==> config.mk <==
export PLATFORM = asap7
export DESIGN_NAME = instruction_loader
export DESIGN_NICKNAME = d
export VERILOG_FILES = /design/src/rtl/instruction_loader.sv
export SDC_FILE = /design/constraint.sdc
export NUM_CORES = 1
export LEC_CHECK = 0
export BUFFER_PORTS_ARGS = -buffer_cell BUFx3_ASAP7_75t_R
export CAP_MARGIN = 15
export CORE_MARGIN = 1.5
export CORE_UTILIZATION = 30
export CORNER = WC
export CTS_CLUSTER_SIZE = 16
export DETAILED_ROUTE_END_ITERATION = 8
export PLACE_DENSITY = 0.5
export SYNTH_ARGS = -nofsm -noshare
export SYNTH_HDL_FRONTEND = slang
export SYNTH_SLANG_ARGS = --single-unit
==> constraint.sdc <==
# times in ps, capacitances in fF
create_clock -name clk -period 741 [get_ports clk]
set_input_delay 111.15 -clock clk [delete_from_list [all_inputs] [get_ports clk]]
set_output_delay 111.15 -clock clk [all_outputs]
set_load 5 [all_outputs]
==> src/rtl/instruction_loader.sv <==
// instruction_loader
//
// Takes RV32I field bundles (R-ALU, I-ALU, LOAD, STORE), encodes each into a
// 32-bit instruction word and writes it to instruction memory at consecutive
// word addresses from a base captured on start. After DEPTH words the loader
// reports full until the next start.
//
// Optional feature: define INSTRUCTION_LOADER_CHECK_EN to reject malformed
// bundles (bad R funct7, reserved LOAD/STORE funct3). A rejected bundle
// completes its handshake, is not written, and pulses err for one cycle.
// With the macro undefined every accepted bundle is written and err stays 0.
//
// Ports
//   clk, rst_n          clock, asynchronous active-low reset
//   start, base_addr    open a session at base_addr (IDLE or FULL only)
//   in_valid, in_ready  bundle handshake (in_ready only in READY)
//   fmt, rd, rs1, rs2,
//   funct3, funct7, imm instruction fields; fmt 0=R 1=I 2=LOAD 3=STORE
//   mem_we, mem_addr,
//   mem_wdata, mem_ack  memory write port; request held until mem_ack
//   word_count          words written in the current session
//   full                DEPTH words written
//   err                 one-cycle pulse on a rejected bundle
module instruction_loader #(
  parameter int unsigned DEPTH = 256
) (
  input  logic        clk,
  input  logic        rst_n,
  input  logic        start,
  input  logic [31:0] base_addr,
  input  logic        in_valid,
  output logic        in_ready,
  input  logic [1:0]  fmt,
  input  logic [4:0]  rd,
  input  logic [4:0]  rs1,
  input  logic [4:0]  rs2,
  input  logic [2:0]  funct3,
  input  logic [6:0]  funct7,
  input  logic [11:0] imm,
  output logic        mem_we,
  output logic [31:0] mem_addr,
  output logic [31:0] mem_wdata,
  input  logic        mem_ack,
  output logic [15:0] word_count,
  output logic        full,
  output logic        err
);

  localparam logic [15:0] DepthW = 16'(DEPTH);

  typedef enum logic [1:0] {StIdle, StReady, StWrite, StFull} state_e;

  state_e      state_q, state_d;
  logic [31:0] addr_q, addr_d;
  logic [31:0] wdata_q, wdata_d;
  logic [15:0] count_q, count_d;
  logic        err_q, err_d;

  logic [31:0] encoded;
  logic        bundle_bad;
  logic [15:0] count_inc;

  // Field packing; unused fields of each format are simply not referenced.
  always_comb begin
    encoded = '0;
    unique case (fmt)
      2'd0: encoded = {funct7, rs2, rs1, funct3, rd, 7'b0110011};
      2'd1: encoded = {imm, rs1, funct3, rd, 7'b0010011};
      2'd2: encoded = {imm, rs1, funct3, rd, 7'b0000011};
      2'd3: encoded = {imm[11:5], rs2, rs1, funct3, imm[4:0], 7'b0100011};
      default: encoded = '0;
    endcase
  end

`ifdef INSTRUCTION_LOADER_CHECK_EN
  always_comb begin
    bundle_bad = 1'b0;
    unique case (fmt)
      2'd0: bundle_bad = (funct7 != 7'h00) && (funct7 != 7'h20);
      2'd2: bundle_bad = (funct3 == 3'd3) || (funct3 == 3'd6) || (funct3 == 3'd7);
      2'd3: bundle_bad = (funct3 > 3'd2);
      default: bundle_bad = 1'b0;
    endcase
  end
`else
  assign bundle_bad = 1'b0;
`endif

  assign count_inc = count_q + 16'd1;

  always_comb begin
    state_d = state_q;
    addr_d  = addr_q;
    wdata_d = wdata_q;
    count_d = count_q;
    err_d   = 1'b0;
    unique case (state_q)
      StIdle, StFull: begin
        if (start) begin
          state_d = StReady;
          addr_d  = base_addr;
          count_d = '0;
        end
      end
      StReady: begin
        if (in_valid) begin
          if (bundle_bad) begin
            // Handshake completes but nothing is written.
            err_d = 1'b1;
          end else begin
            wdata_d = encoded;
            state_d = StWrite;
          end
        end
      end
      StWrite: begin
        if (mem_ack) begin
          addr_d  = addr_q + 32'd4;  // wraps naturally at 2^32
          count_d = count_inc;
          state_d = (count_inc == DepthW) ? StFull : StReady;
        end
      end
      default: state_d = StIdle;
    endcase
  end

  always_ff @(posedge clk or negedge rst_n) begin
    if (!rst_n) begin
      state_q <= StIdle;
      addr_q  <= '0;
      wdata_q <= '0;
      count_q <= '0;
      err_q   <= 1'b0;
    end else begin
      state_q <= state_d;
      addr_q  <= addr_d;
      wdata_q <= wdata_d;
      count_q <= count_d;
      err_q   <= err_d;
    end
  end

  // Strobes decode straight from the state register so an asynchronous reset
  // drops mem_we without waiting for a clock edge.
  assign in_ready   = (state_q == StReady);
  assign mem_we     = (state_q == StWrite);
  assign full       = (state_q == StFull);
  assign mem_addr   = addr_q;
  assign mem_wdata  = wdata_q;
  assign word_count = count_q;
  assign err        = err_q;

endmodule

==> flow_results.xml, run 1 <==
<?xml version="1.0" encoding="UTF-8"?>
<metrics>
  <group name="synthesis">
    <metric name="synth_sequential_area_ratio" unit="%">42.5</metric>
    <metric name="fraction_of_the_mapped_netlist_area_in_adder_cells" unit="%">0</metric>
    <metric name="async_reset_ff_share" unit="%">100</metric>
    <metric name="yosys-top-cells-area" unit="">DFFASRHQNx1, AO21x1, INVx1</metric>
    <metric name="synthesis.instances" unit="">534</metric>
    <metric name="yosys.area_share.simple" unit="%">17.3</metric>
    <metric name="yosys.cell_count.top_type" unit="">INVx1</metric>
    <metric name="synth-compound-area-share" unit="%">29.0</metric>
    <metric name="yosysUniqueCellTypes" unit="">31</metric>
    <metric name="ys_top_cells_by_count" unit="">INVx1, DFFASRHQNx1, AO21x1</metric>
    <metric name="ys_warn_count" unit="">1</metric>
    <metric name="synthXorXnorAreaFrac" unit="%">0.461</metric>
    <metric name="synth_area" unit="sq um">69.6</metric>
    <metric name="postSynthRegisterBits" unit="">78</metric>
    <metric name="ys_dominant_reg_cell" unit="">DFFASRHQNx1</metric>
    <metric name="synthDominantAreaCellType" unit="">DFFASRHQNx1</metric>
    <metric name="synth_top_cell_area_share" unit="%">42.5</metric>
    <metric name="combinational_family_with_the_most_area_after_synthesis" unit="">compound AO/OA/AOI/OAI gates</metric>
    <metric name="synth.avg_cell_area" unit="sq um">0.130</metric>
  </group>
  <group name="floorplan">
    <metric name="area_of_the_die" unit="sq um">332</metric>
    <metric name="die_y" unit="um">18.2</metric>
    <metric name="io-pin-count" unit="">160</metric>
    <metric name="dieWidth" unit="um">18.2</metric>
    <metric name="placement_rows" unit="">55</metric>
    <metric name="core_area" unit="sq um">225</metric>
    <metric name="floorplan.initialDensity" unit="%">30.9</metric>
  </group>
  <group name="run_status">
    <metric name="status" unit="">complete, no violations</metric>
  </group>
  <group name="final_layout">
    <metric name="multi_input_combinational_cell_area" unit="sq um">32.5</metric>
    <metric name="postLayoutCoreUtil" unit="%">39.6</metric>
    <metric name="regArea" unit="sq um">29.6</metric>
    <metric name="drive_above_1_share" unit="%">35.3</metric>
    <metric name="fill_cells" unit="">1212</metric>
    <metric name="diodes_inserted" unit="">0</metric>
    <metric name="syn_to_final_growth" unit="%">28.2</metric>
    <metric name="design.final.nets" unit="">821</metric>
  </group>
  <group name="flow_run">
    <metric name="cap_violations" unit="">0</metric>
  </group>
  <group name="clock_network">
    <metric name="cts_root_buffer" unit="">BUFx4</metric>
    <metric name="clk_pin_slew" unit="ps">39</metric>
    <metric name="cts_sinks" unit="">78</metric>
    <metric name="cts_buffer_depth" unit="">2</metric>
    <metric name="ctsHoldBuffers" unit="">0</metric>
    <metric name="clk-insertion-delay-late" unit="ps">94</metric>
    <metric name="post_cts_resized" unit="">0</metric>
    <metric name="post-cts-setup-buffer-count" unit="">0</metric>
    <metric name="cts_tree" unit="">built</metric>
    <metric name="htree_num_levels" unit="">3</metric>
    <metric name="cts-buffers-inserted" unit="">9</metric>
  </group>
  <group name="detailed_routing">
    <metric name="viasPerCell" unit="">6.63</metric>
    <metric name="route.detailed.wl_per_inst" unit="um">2.19</metric>
    <metric name="wl_m2" unit="um">771</metric>
    <metric name="drt_drc_violations_left" unit="">0</metric>
    <metric name="routed-wl-m3" unit="um">826</metric>
    <metric name="m4_wire_len" unit="um">201</metric>
    <metric name="first_pass_iters" unit="">4</metric>
    <metric name="detailedRoute.firstIterationViolations" unit="">153</metric>
    <metric name="postRouteWirelength" unit="um">1880</metric>
    <metric name="drtAntennaViolNets" unit="">0</metric>
    <metric name="vias" unit="">5699</metric>
  </group>
  <group name="placed_design">
    <metric name="place_hpwl" unit="um">1430</metric>
    <metric name="port_buffers" unit="">155</metric>
    <metric name="finalWeightedCongestion" unit="">0.532</metric>
    <metric name="post-place-ws" unit="ps">140</metric>
  </group>
  <group name="global_routing">
    <metric name="grt_usage" unit="%">6.81</metric>
    <metric name="grt-ovfl-total" unit="">0</metric>
    <metric name="grt_first_pass_wirelength" unit="um">2870</metric>
    <metric name="globalRoutem3Util" unit="%">12.3</metric>
    <metric name="pin_count_of_the_biggest_net_entering_global_routing" unit="">59</metric>
    <metric name="m2_usage_in_global_routing" unit="%">16.4</metric>
    <metric name="grt.m4_usage" unit="%">2.47</metric>
    <metric name="grt_pass1_vias" unit="">5322</metric>
    <metric name="global_route.peak_usage_layer" unit="">M2</metric>
  </group>
  <group name="sta">
    <metric name="worst_slew_pin_slew" unit="ps">243</metric>
    <metric name="fin_worst_hold_slack" unit="ps">43.4</metric>
    <metric name="final_hold_violating_endpoints" unit="">0</metric>
    <metric name="final_clock_skew" unit="ps">7.21</metric>
    <metric name="endpoints_failing_setup" unit="">0</metric>
    <metric name="layout_min_cycle_time" unit="ps">615</metric>
    <metric name="postLayoutSetupSlackWorst" unit="ps">126</metric>
    <metric name="final_min_period_over_clock_period" unit="%">83.1</metric>
    <metric name="fin_setup_tns" unit="ps">0</metric>
    <metric name="finalMaxSlewViolations" unit="">0</metric>
    <metric name="slew_headroom" unit="%">23.9</metric>
    <metric name="setup_repair_after_global_routing_missed_its_margin" unit="">false</metric>
    <metric name="maxClockFrequency" unit="GHz">1.62</metric>
  </group>
  <group name="hold_path">
    <metric name="holdCritPathClass" unit="">input port to flip-flop</metric>
  </group>
  <group name="worst_setup_path">
    <metric name="worstSetupEndpointType" unit="">output port</metric>
    <metric name="worst_path_largest_cell_delay" unit="ps">150</metric>
    <metric name="worstPathArrival" unit="ps">504</metric>
    <metric name="critPathTopFamily" unit="">buffers and inverters</metric>
    <metric name="critical_path_class" unit="">flip-flop to output port</metric>
    <metric name="cp_slowest_cell" unit="">DFFASRHQNx1</metric>
    <metric name="start_kind" unit="">flip-flop</metric>
    <metric name="cp_num_buf_inv" unit="">3</metric>
    <metric name="timing.critical_path.cells" unit="">INVx2 &gt; NAND2x1 &gt; INVx2 &gt; BUFx3</metric>
    <metric name="timing.critical_path.required" unit="ps">630</metric>
    <metric name="path_max_fanout" unit="">29</metric>
    <metric name="critPathMostFrequentCell" unit="">INVx2</metric>
  </group>
  <group name="power">
    <metric name="vdd.ir_drop.worst" unit="mV">1.81</metric>
    <metric name="power_density" unit="nW/um^2">7140</metric>
    <metric name="power_leakage" unit="nW">901</metric>
  </group>
</metrics>
-- where the power goes --
part           internal [mW]  total [mW]  switching (mW)
Sequential             0.155       0.202          0.0461
Combinational          0.156       0.363           0.206
Clock                 0.0388      0.0723          0.0334
-- per-layer routing --
metal,share of wire (%),vias to the layer above
M1,-,2141
M2,41,3130
M3,44,343
M4,11,85
M5,4.5,0
M6,0,0
M7,0,-
-- layout make-up --
| class | count | share of cell area, % |
|---|---|---|
| Clock buffer | 15 | 2.19 |
| Clock inverter | 1 | 0.0817 |
| Inverter | 91 | 4.51 |
| Multi-Input combinational cell | 319 | 36.5 |
| Sequential cell | 78 | 33.2 |
| Tap cell | 110 | 3.60 |
| Tie cell | 82 | 4.02 |
| Timing Repair Buffer | 164 | 16.0 |
-- worst reg2reg max path: cells and delay by family (launching register included) --
family	cells	stage delay, ps
buffers and inverters	2	134
AND/OR/NAND/NOR	2	183
flip-flops	1	148
AO/OA/AOI/OAI	2	112
-- final timing paths --
kind / startpoint / to / slack (ps) / cells after the start
max in group asynchronous: rst_n / mem_addr[26] / 497 / 2
worst min register to register: mem_wdata[29] / mem_wdata[29] / 83 / 1
worst max register to register: state_q[1] / mem_addr[21] / 135 / 6
worst max-delay path: state_q[1] / mem_we / 126 / 4
worst min-delay path: base_addr[8] / mem_addr[8] / 43 / 3
min in group asynchronous: rst_n / mem_addr[8] / 56 / 1
-- flip-flops by register name (all words and copies together), names as in the netlist --
register    flops
mem_addr       32
mem_wdata      28
word_count     16
state_q         2
-- logic make-up (layout without fill, tap and decap cells) --
logic type / count (synthesis) / count (layout)
AOI/OAI and AO/OA: 186 / 186
xor gates and xnor gates: 2 / 2
buffers and inverters: 135 / 271
DFF: 78 / 78
other: 2 / 82
and+or+nand+nor: 131 / 131
-- placed cells by master, fill, tap and decap left out, types with 14 or more instances in the layout --
master,n
AOI21x1,17
DFFASRHQNx1,78
AO21x1,64
INVx1,88
OR3x1,25
AOI22x1,14
OR4x1,19
OA21x2,33
TIEHIx1,78
OA211x2,14
NAND2x1,23
BUFx3,155
OR2x2,18
OAI21x1,28
-- per-stage QoR --
stage / total power, mW / instances / instance area (sq um)
global route: 0.664 / 860 / 89.2
detailed placement: 0.571 / 844 / 87.2
global placement: 0.569 / 844 / 87.2
floorplan: 0.475 / 614 / 73.1
finish: 0.637 / 860 / 89.2
CTS: 0.643 / 860 / 89.2
Note: power is estimated with default switching activity, not from simulation.
==> run 2: changes to the inputs <==
==> constraint.sdc (replaced) <==
# times in ps, capacitances in fF
create_clock -name clk -period 568 [get_ports clk]
set_input_delay 85.2 -clock clk [delete_from_list [all_inputs] [get_ports clk]]
set_output_delay 85.2 -clock clk [all_outputs]
set_load 5 [all_outputs]
==> run 2 against run 1 <==
Against the previous run:
- global-route usage is 0.081 points higher
- routed wire length increased by 2.0%
- clock power up 21%
- critical path depth grew 1
- sequential share of layout area fell by 0.11 points
- die area unchanged
- sequential power is 26% higher
- non-clock buffer count up 5
- total power rose by 30%
- register-to-register slack lost 78 ps
- utilization increased by 0.13 points
- cell area grew 0.33%
- critical path type unchanged
- largest cell class unchanged
==> flow_results.xml, run 2 (synthesized netlist as in run 1, its figures left out) <==
<?xml version="1.0" encoding="UTF-8"?>
<metrics>
  <group name="sta">
    <metric name="setup_repair_after_global_routing_missed_its_margin" unit="">false</metric>
    <metric name="endpoints_failing_setup" unit="">0</metric>
    <metric name="maxClockFrequency" unit="GHz">1.85</metric>
    <metric name="slew_headroom" unit="%">27.5</metric>
    <metric name="final_min_period_over_clock_period" unit="%">94.9</metric>
    <metric name="layout_min_cycle_time" unit="ps">539</metric>
    <metric name="final_hold_violating_endpoints" unit="">0</metric>
    <metric name="final_clock_skew" unit="ps">5.91</metric>
    <metric name="worst_slew_pin_slew" unit="ps">232</metric>
    <metric name="fin_setup_tns" unit="ps">0</metric>
    <metric name="finalMaxSlewViolations" unit="">0</metric>
  </group>
  <group name="power">
    <metric name="power_switching" unit="uW">378</metric>
    <metric name="share_comb_of_total_power" unit="%">58.7</metric>
    <metric name="p_int" unit="uW">450</metric>
    <metric name="p_seq_share" unit="%">30.8</metric>
    <metric name="clockPowerShare" unit="%">10.5</metric>
    <metric name="power_density" unit="nW/um^2">9260</metric>
    <metric name="power_leakage" unit="nW">906</metric>
    <metric name="sw_frac_of_total" unit="%">45.6</metric>
    <metric name="vdd.ir_drop.worst" unit="mV">2.51</metric>
  </group>
  <group name="worst_setup_path">
    <metric name="regToRegEndpoint" unit="">mem_addr[29]</metric>
    <metric name="path_max_fanout" unit="">49</metric>
    <metric name="critical_path.endpoint" unit="">mem_we</metric>
    <metric name="worst_path_largest_cell_delay" unit="ps">120</metric>
    <metric name="cp_num_buf_inv" unit="">4</metric>
    <metric name="cp_slowest_cell" unit="">DFFASRHQNx1</metric>
    <metric name="r2r-start" unit="">mem_addr[2]</metric>
    <metric name="timing.critical_path.required" unit="ps">483</metric>
    <metric name="r2r_setup_slack" unit="ps">57</metric>
    <metric name="worst_setup_path_startpoint" unit="">state_q[1]</metric>
    <metric name="critPathTopFamily" unit="">buffers and inverters</metric>
    <metric name="timing.critical_path.cells" unit="">INVx2 &gt; NAND2x1 &gt; INVx2 &gt; BUFx6f &gt; BUFx3</metric>
    <metric name="start_kind" unit="">flip-flop</metric>
    <metric name="critical_path_class" unit="">flip-flop to output port</metric>
    <metric name="reg2regPathDepth" unit="">5</metric>
    <metric name="crit_cells" unit="">5</metric>
    <metric name="worstSetupEndpointType" unit="">output port</metric>
    <metric name="worstPathArrival" unit="ps">454</metric>
    <metric name="critPathMostFrequentCell" unit="">INVx2</metric>
  </group>
  <group name="detailed_routing">
    <metric name="detailedRoute.firstIterationViolations" unit="">149</metric>
    <metric name="wl_m2" unit="um">794</metric>
    <metric name="first_pass_iters" unit="">3</metric>
    <metric name="route.detailed.wl_per_inst" unit="um">2.22</metric>
    <metric name="postRouteWirelength" unit="um">1920</metric>
    <metric name="drtAntennaViolNets" unit="">0</metric>
    <metric name="viasPerCell" unit="">6.63</metric>
    <metric name="vias" unit="">5738</metric>
    <metric name="routed-wl-m3" unit="um">849</metric>
    <metric name="m4_wire_len" unit="um">188</metric>
    <metric name="drt_drc_violations_left" unit="">0</metric>
  </group>
  <group name="global_routing">
    <metric name="grt_pass1_vias" unit="">5436</metric>
    <metric name="grt-ovfl-total" unit="">0</metric>
    <metric name="grt_usage" unit="%">6.89</metric>
    <metric name="grt_first_pass_wirelength" unit="um">2910</metric>
    <metric name="pin_count_of_the_biggest_net_entering_global_routing" unit="">58</metric>
  </group>
  <group name="placed_design">
    <metric name="port_buffers" unit="">155</metric>
    <metric name="detailed_place.area" unit="sq um">87.6</metric>
    <metric name="finalWeightedCongestion" unit="">0.533</metric>
    <metric name="place_hpwl" unit="um">1420</metric>
  </group>
  <group name="floorplan">
    <metric name="placement_rows" unit="">55</metric>
    <metric name="io-pin-count" unit="">160</metric>
    <metric name="dieWidth" unit="um">18.2</metric>
    <metric name="die_y" unit="um">18.2</metric>
    <metric name="floorplan.initialDensity" unit="%">30.9</metric>
    <metric name="area_of_the_die" unit="sq um">332</metric>
    <metric name="core_area" unit="sq um">225</metric>
  </group>
  <group name="flow_run">
    <metric name="cap_violations" unit="">0</metric>
  </group>
  <group name="final_layout">
    <metric name="postLayoutCoreUtil" unit="%">39.7</metric>
    <metric name="drive_above_1_share" unit="%">35.8</metric>
    <metric name="layout_commonest_cell" unit="">BUFx3</metric>
    <metric name="final_cell_mix" unit="">BUFx3, INVx1, DFFASRHQNx1, TIEHIx1, AO21x1</metric>
    <metric name="diodes_inserted" unit="">0</metric>
    <metric name="final_design_area_no_fill" unit="sq um">89.5</metric>
    <metric name="largest_reg_flops" unit="">32</metric>
    <metric name="syn_to_final_growth" unit="%">28.6</metric>
    <metric name="design.final.nets" unit="">826</metric>
  </group>
  <group name="clock_network">
    <metric name="cts_buffer_depth" unit="">2</metric>
    <metric name="cts_tree" unit="">built</metric>
    <metric name="cts_sinks" unit="">78</metric>
    <metric name="htree_num_levels" unit="">3</metric>
    <metric name="cts_root_buffer" unit="">BUFx4</metric>
    <metric name="post-cts-setup-buffer-count" unit="">0</metric>
    <metric name="cts-buffers-inserted" unit="">9</metric>
    <metric name="clk-insertion-delay-late" unit="ps">94</metric>
    <metric name="clk_pin_slew" unit="ps">37</metric>
  </group>
  <group name="run_status">
    <metric name="status" unit="">complete, no violations</metric>
  </group>
  <group name="hold_path">
    <metric name="holdCritPathClass" unit="">input port to flip-flop</metric>
  </group>
</metrics>
==> run 2: timing repair <==
| action | CTS | global route |
|---|---|---|
| endpoints found under the setup margin | 0 | 1 |
| hold buffers | 0 | 0 |
| gates resized for setup | 0 | 1 |
==> run 2: worst min path at each step <==
stage / from / to / slack [ps] / cells past startpoint
after global placement: mem_wdata[25] / mem_wdata[25] / 83 / 1
after detailed placement: mem_wdata[29] / mem_wdata[29] / 84 / 1
final: base_addr[1] / mem_addr[1] / 15 / 2
after floorplan: rst_n / mem_addr[0] / 57 / 0
after CTS: base_addr[1] / mem_addr[1] / 12 / 2
after global routing: base_addr[1] / mem_addr[1] / 8 / 2
==> run 2: power groups by stage <==
stage | logic (mW) | registers, mW | clock network [mW]
after floorplan | 0.372 | 0.247 | 0
after global placement | 0.489 | 0.258 | 0
after detailed placement | 0.490 | 0.259 | 0
after CTS | 0.491 | 0.255 | 0.0893
after global routing | 0.510 | 0.259 | 0.0941
final | 0.486 | 0.255 | 0.0873
==> run 2: cell type report <==
cell class | count | area (sq um)
Fill cell | 1174 | 136
Multi-Input combinational cell | 319 | 32.5
Sequential cell | 78 | 29.6
Timing Repair Buffer | 169 | 14.7
Inverter | 91 | 4.02
Tie cell | 82 | 3.59
Tap cell | 110 | 3.21
Clock buffer | 12 | 1.50
Clock inverter | 4 | 0.321
==> run 2: per-stage QoR <==
| step | worst slack, ps | hold WS [ps] | power (mW) | instances |
|---|---|---|---|---|
| finish | 28.9 | 15.4 | 0.828 | 865 |
| global route | 6.87 | 8.33 | 0.863 | 865 |
| CTS | 11.4 | 12.4 | 0.836 | 865 |
| detailed placement | 66.1 | 84.0 | 0.748 | 849 |
| global placement | 66.7 | 83.0 | 0.747 | 849 |
| floorplan | 80.2 | 57.0 | 0.619 | 614 |
==> run 2: worst register-to-register path: stages, from the launching register on <==
cell	delay [ps]
DFFASRHQNx1	122
OR4x1	100
OR4x1	118
OR4x1	85
OAI21x1	20
AO32x1	39
==> run 2: layer usage <==
| metal | vias up | global-route usage, % | part of all wire [%] |
|---|---|---|---|
| M3 | 350 | 12.7 | 44 |
| M6 | 0 | 0 | 0 |
| M4 | 89 | 2.27 | 9.8 |
| M2 | 3148 | 16.5 | 41 |
| M5 | 0 | 2.46 | 4.6 |
| M7 | - | 0 | 0 |
| M1 | 2151 | - | - |
==> run 3: changes to the inputs <==
--- a/config.mk
+++ b/config.mk
@@ -12,7 +12,6 @@
 export CORNER = WC
 export CTS_CLUSTER_SIZE = 16
 export DETAILED_ROUTE_END_ITERATION = 8
-export PLACE_DENSITY = 0.5
 export SYNTH_ARGS = -nofsm -noshare
 export SYNTH_HDL_FRONTEND = slang
 export SYNTH_SLANG_ARGS = --single-unit
==> run 3 against run 2 <==
Against the previous run:
- first-iteration DRC count down 30%
- cell area about the same
- largest cell class unchanged
- via count up 1.1%
- utilization about the same
- global-route usage up 0.051 points
- setup slack better by 1.9 ps
- sequential cell count unchanged
- routed wire length up 0.52%
- total power about the same
==> flow_results.xml, run 3 (synthesized netlist as in run 1, its figures left out) <==
<?xml version="1.0" encoding="UTF-8"?>
<metrics>
  <group name="sta">
    <metric name="maxClockFrequency" unit="GHz">1.86</metric>
    <metric name="worst_slew_pin_slew" unit="ps">272</metric>
    <metric name="setup_repair_after_global_routing_missed_its_margin" unit="">false</metric>
    <metric name="layout_min_cycle_time" unit="ps">537</metric>
    <metric name="fin_setup_tns" unit="ps">0</metric>
    <metric name="final_hold_violating_endpoints" unit="">0</metric>
    <metric name="final_clock_skew" unit="ps">7.86</metric>
    <metric name="slew_headroom" unit="%">14.9</metric>
    <metric name="endpoints_failing_setup" unit="">0</metric>
    <metric name="final_min_period_over_clock_period" unit="%">94.6</metric>
    <metric name="finalMaxSlewViolations" unit="">0</metric>
  </group>
  <group name="worst_setup_path">
    <metric name="timing.critical_path.required" unit="ps">483</metric>
    <metric name="path_max_fanout" unit="">29</metric>
    <metric name="critical_path_class" unit="">flip-flop to output port</metric>
    <metric name="r2r_setup_slack" unit="ps">59</metric>
    <metric name="start_kind" unit="">flip-flop</metric>
    <metric name="worstSetupEndpointType" unit="">output port</metric>
    <metric name="worstPathArrival" unit="ps">452</metric>
  </group>
  <group name="global_routing">
    <metric name="pin_count_of_the_biggest_net_entering_global_routing" unit="">59</metric>
    <metric name="grt_first_pass_wirelength" unit="um">2890</metric>
    <metric name="grt-ovfl-total" unit="">0</metric>
    <metric name="grt_usage" unit="%">6.95</metric>
    <metric name="grt_pass1_vias" unit="">5333</metric>
  </group>
  <group name="floorplan">
    <metric name="area_of_the_die" unit="sq um">332</metric>
    <metric name="core_area" unit="sq um">225</metric>
    <metric name="die_y" unit="um">18.2</metric>
    <metric name="io-pin-count" unit="">160</metric>
    <metric name="placement_rows" unit="">55</metric>
    <metric name="dieWidth" unit="um">18.2</metric>
    <metric name="floorplan.initialDensity" unit="%">30.9</metric>
  </group>
  <group name="clock_network">
    <metric name="cts_root_buffer" unit="">BUFx4</metric>
    <metric name="clk-insertion-delay-late" unit="ps">96</metric>
    <metric name="cts_tree" unit="">built</metric>
    <metric name="clk_pin_slew" unit="ps">42</metric>
    <metric name="cts_sinks" unit="">78</metric>
    <metric name="htree_num_levels" unit="">3</metric>
    <metric name="cts-buffers-inserted" unit="">9</metric>
    <metric name="cts_buffer_depth" unit="">2</metric>
    <metric name="post-cts-setup-buffer-count" unit="">0</metric>
  </group>
  <group name="final_layout">
    <metric name="drive_above_1_share" unit="%">35.8</metric>
    <metric name="fill_cells" unit="">1222</metric>
    <metric name="syn_to_final_growth" unit="%">28.5</metric>
    <metric name="layout_commonest_cell" unit="">BUFx3</metric>
    <metric name="diodes_inserted" unit="">0</metric>
    <metric name="final_design_area_no_fill" unit="sq um">89.4</metric>
    <metric name="design.final.nets" unit="">827</metric>
    <metric name="largest_reg_flops" unit="">32</metric>
    <metric name="final_cell_mix" unit="">BUFx3, INVx1, DFFASRHQNx1, TIEHIx1, AO21x1</metric>
  </group>
  <group name="power">
    <metric name="sw_frac_of_total" unit="%">46.4</metric>
    <metric name="p_int" unit="uW">443</metric>
    <metric name="power_density" unit="nW/um^2">9260</metric>
    <metric name="power_switching" unit="uW">384</metric>
    <metric name="share_comb_of_total_power" unit="%">59.2</metric>
    <metric name="fin_total_pwr" unit="uW">828</metric>
    <metric name="power_leakage" unit="nW">904</metric>
    <metric name="clockPowerShare" unit="%">9.9</metric>
    <metric name="vdd.ir_drop.worst" unit="mV">2.67</metric>
    <metric name="p_seq_share" unit="%">30.9</metric>
  </group>
  <group name="detailed_routing">
    <metric name="viasPerCell" unit="">6.70</metric>
    <metric name="drtAntennaViolNets" unit="">0</metric>
    <metric name="first_pass_iters" unit="">4</metric>
    <metric name="m4_wire_len" unit="um">170</metric>
    <metric name="routed-wl-m3" unit="um">876</metric>
    <metric name="vias" unit="">5801</metric>
    <metric name="routed.top_layer" unit="">M5</metric>
    <metric name="postRouteWirelength" unit="um">1930</metric>
    <metric name="wl_m2" unit="um">719</metric>
    <metric name="drt_drc_violations_left" unit="">0</metric>
    <metric name="detailedRoute.firstIterationViolations" unit="">105</metric>
    <metric name="route.detailed.wl_per_inst" unit="um">2.23</metric>
  </group>
  <group name="run_status">
    <metric name="status" unit="">complete, no violations</metric>
  </group>
  <group name="placed_design">
    <metric name="finalWeightedCongestion" unit="">0.566</metric>
    <metric name="port_buffers" unit="">155</metric>
    <metric name="detailed_place.area" unit="sq um">87.7</metric>
    <metric name="place_hpwl" unit="um">1470</metric>
  </group>
  <group name="flow_run">
    <metric name="cap_violations" unit="">0</metric>
  </group>
  <group name="hold_path">
    <metric name="holdCritPathClass" unit="">input port to asynchronous set/reset pin</metric>
  </group>
</metrics>
[run 3: cell types whose count changed in the layout (fill, tap and decap cells not counted), sizes merged]
cell,previous run,this run
BUF,181,180
INV,95,97
[run 3: layout make-up]
class / count / area, sq um / area share [%]
clock inverter: 6 / 0.539 / 0.603
tap: 110 / 3.21 / 3.59
multi-input combinational: 319 / 32.5 / 36.4
inverter: 91 / 4.02 / 4.50
tie: 82 / 3.59 / 4.01
clock buffer: 10 / 1.12 / 1.26
timing repair buffer: 170 / 14.8 / 16.6
sequential: 78 / 29.6 / 33.1
[run 3: routing by layer]
layer  up-vias  global-route usage [%]
M7           -                       0
M6           0                       0
M5           0                    3.49
M4         134                    2.16
M3         379                    13.1
M2        3135                    15.5
M1        2153                       -
[run 3: metrics by stage]
stage          utilization [%]  hold slack [ps]  setup WS, ps  std cells
3_5_place_dp              38.9             83.9          67.7        850
6_report                  39.7             13.2          30.8        866
4_1_cts                   39.7             7.85          24.2        866
2_1_floorplan                -             57.0          80.2        614
5_1_grt                   39.7             4.20          3.17        866
3_3_place_gp              38.9             83.0          73.3        850
[run 3: worst paths after layout]
check | depth (start not counted) | to | from
setup / recovery | 5 | mem_we | state_q[0]
hold / removal | 1 | mem_wdata[25] | rst_n
setup reg to reg | 5 | mem_addr[29] | mem_addr[2]
hold reg to reg | 1 | mem_wdata[25] | mem_wdata[25]
max in group asynchronous | 2 | mem_wdata[4] | rst_n
min in group clk | 2 | mem_addr[1] | base_addr[1]
[run 3: timing repair]
action	CTS	global route
setup endpoints to repair	1	0
hold buffers	0	0
endpoints found under the hold margin	0	0
resized for setup	1	0
[run 3: power by group through the flow]
stage / clock, mW / sequential [mW] / combinational [mW]
after global placement: 0 / 0.259 / 0.493
after global routing: 0.0880 / 0.261 / 0.513
final: 0.0821 / 0.256 / 0.490
after CTS: 0.0841 / 0.256 / 0.495
after floorplan: 0 / 0.247 / 0.372
after detailed placement: 0 / 0.260 / 0.493
[run 3: critical path, stage by stage, from the launching register on]
cell,delay (ps)
DFFASRHQNx1,99
BUFx2,63
NAND2x1,29
INVx2,21
BUFx3,77
BUFx3,62
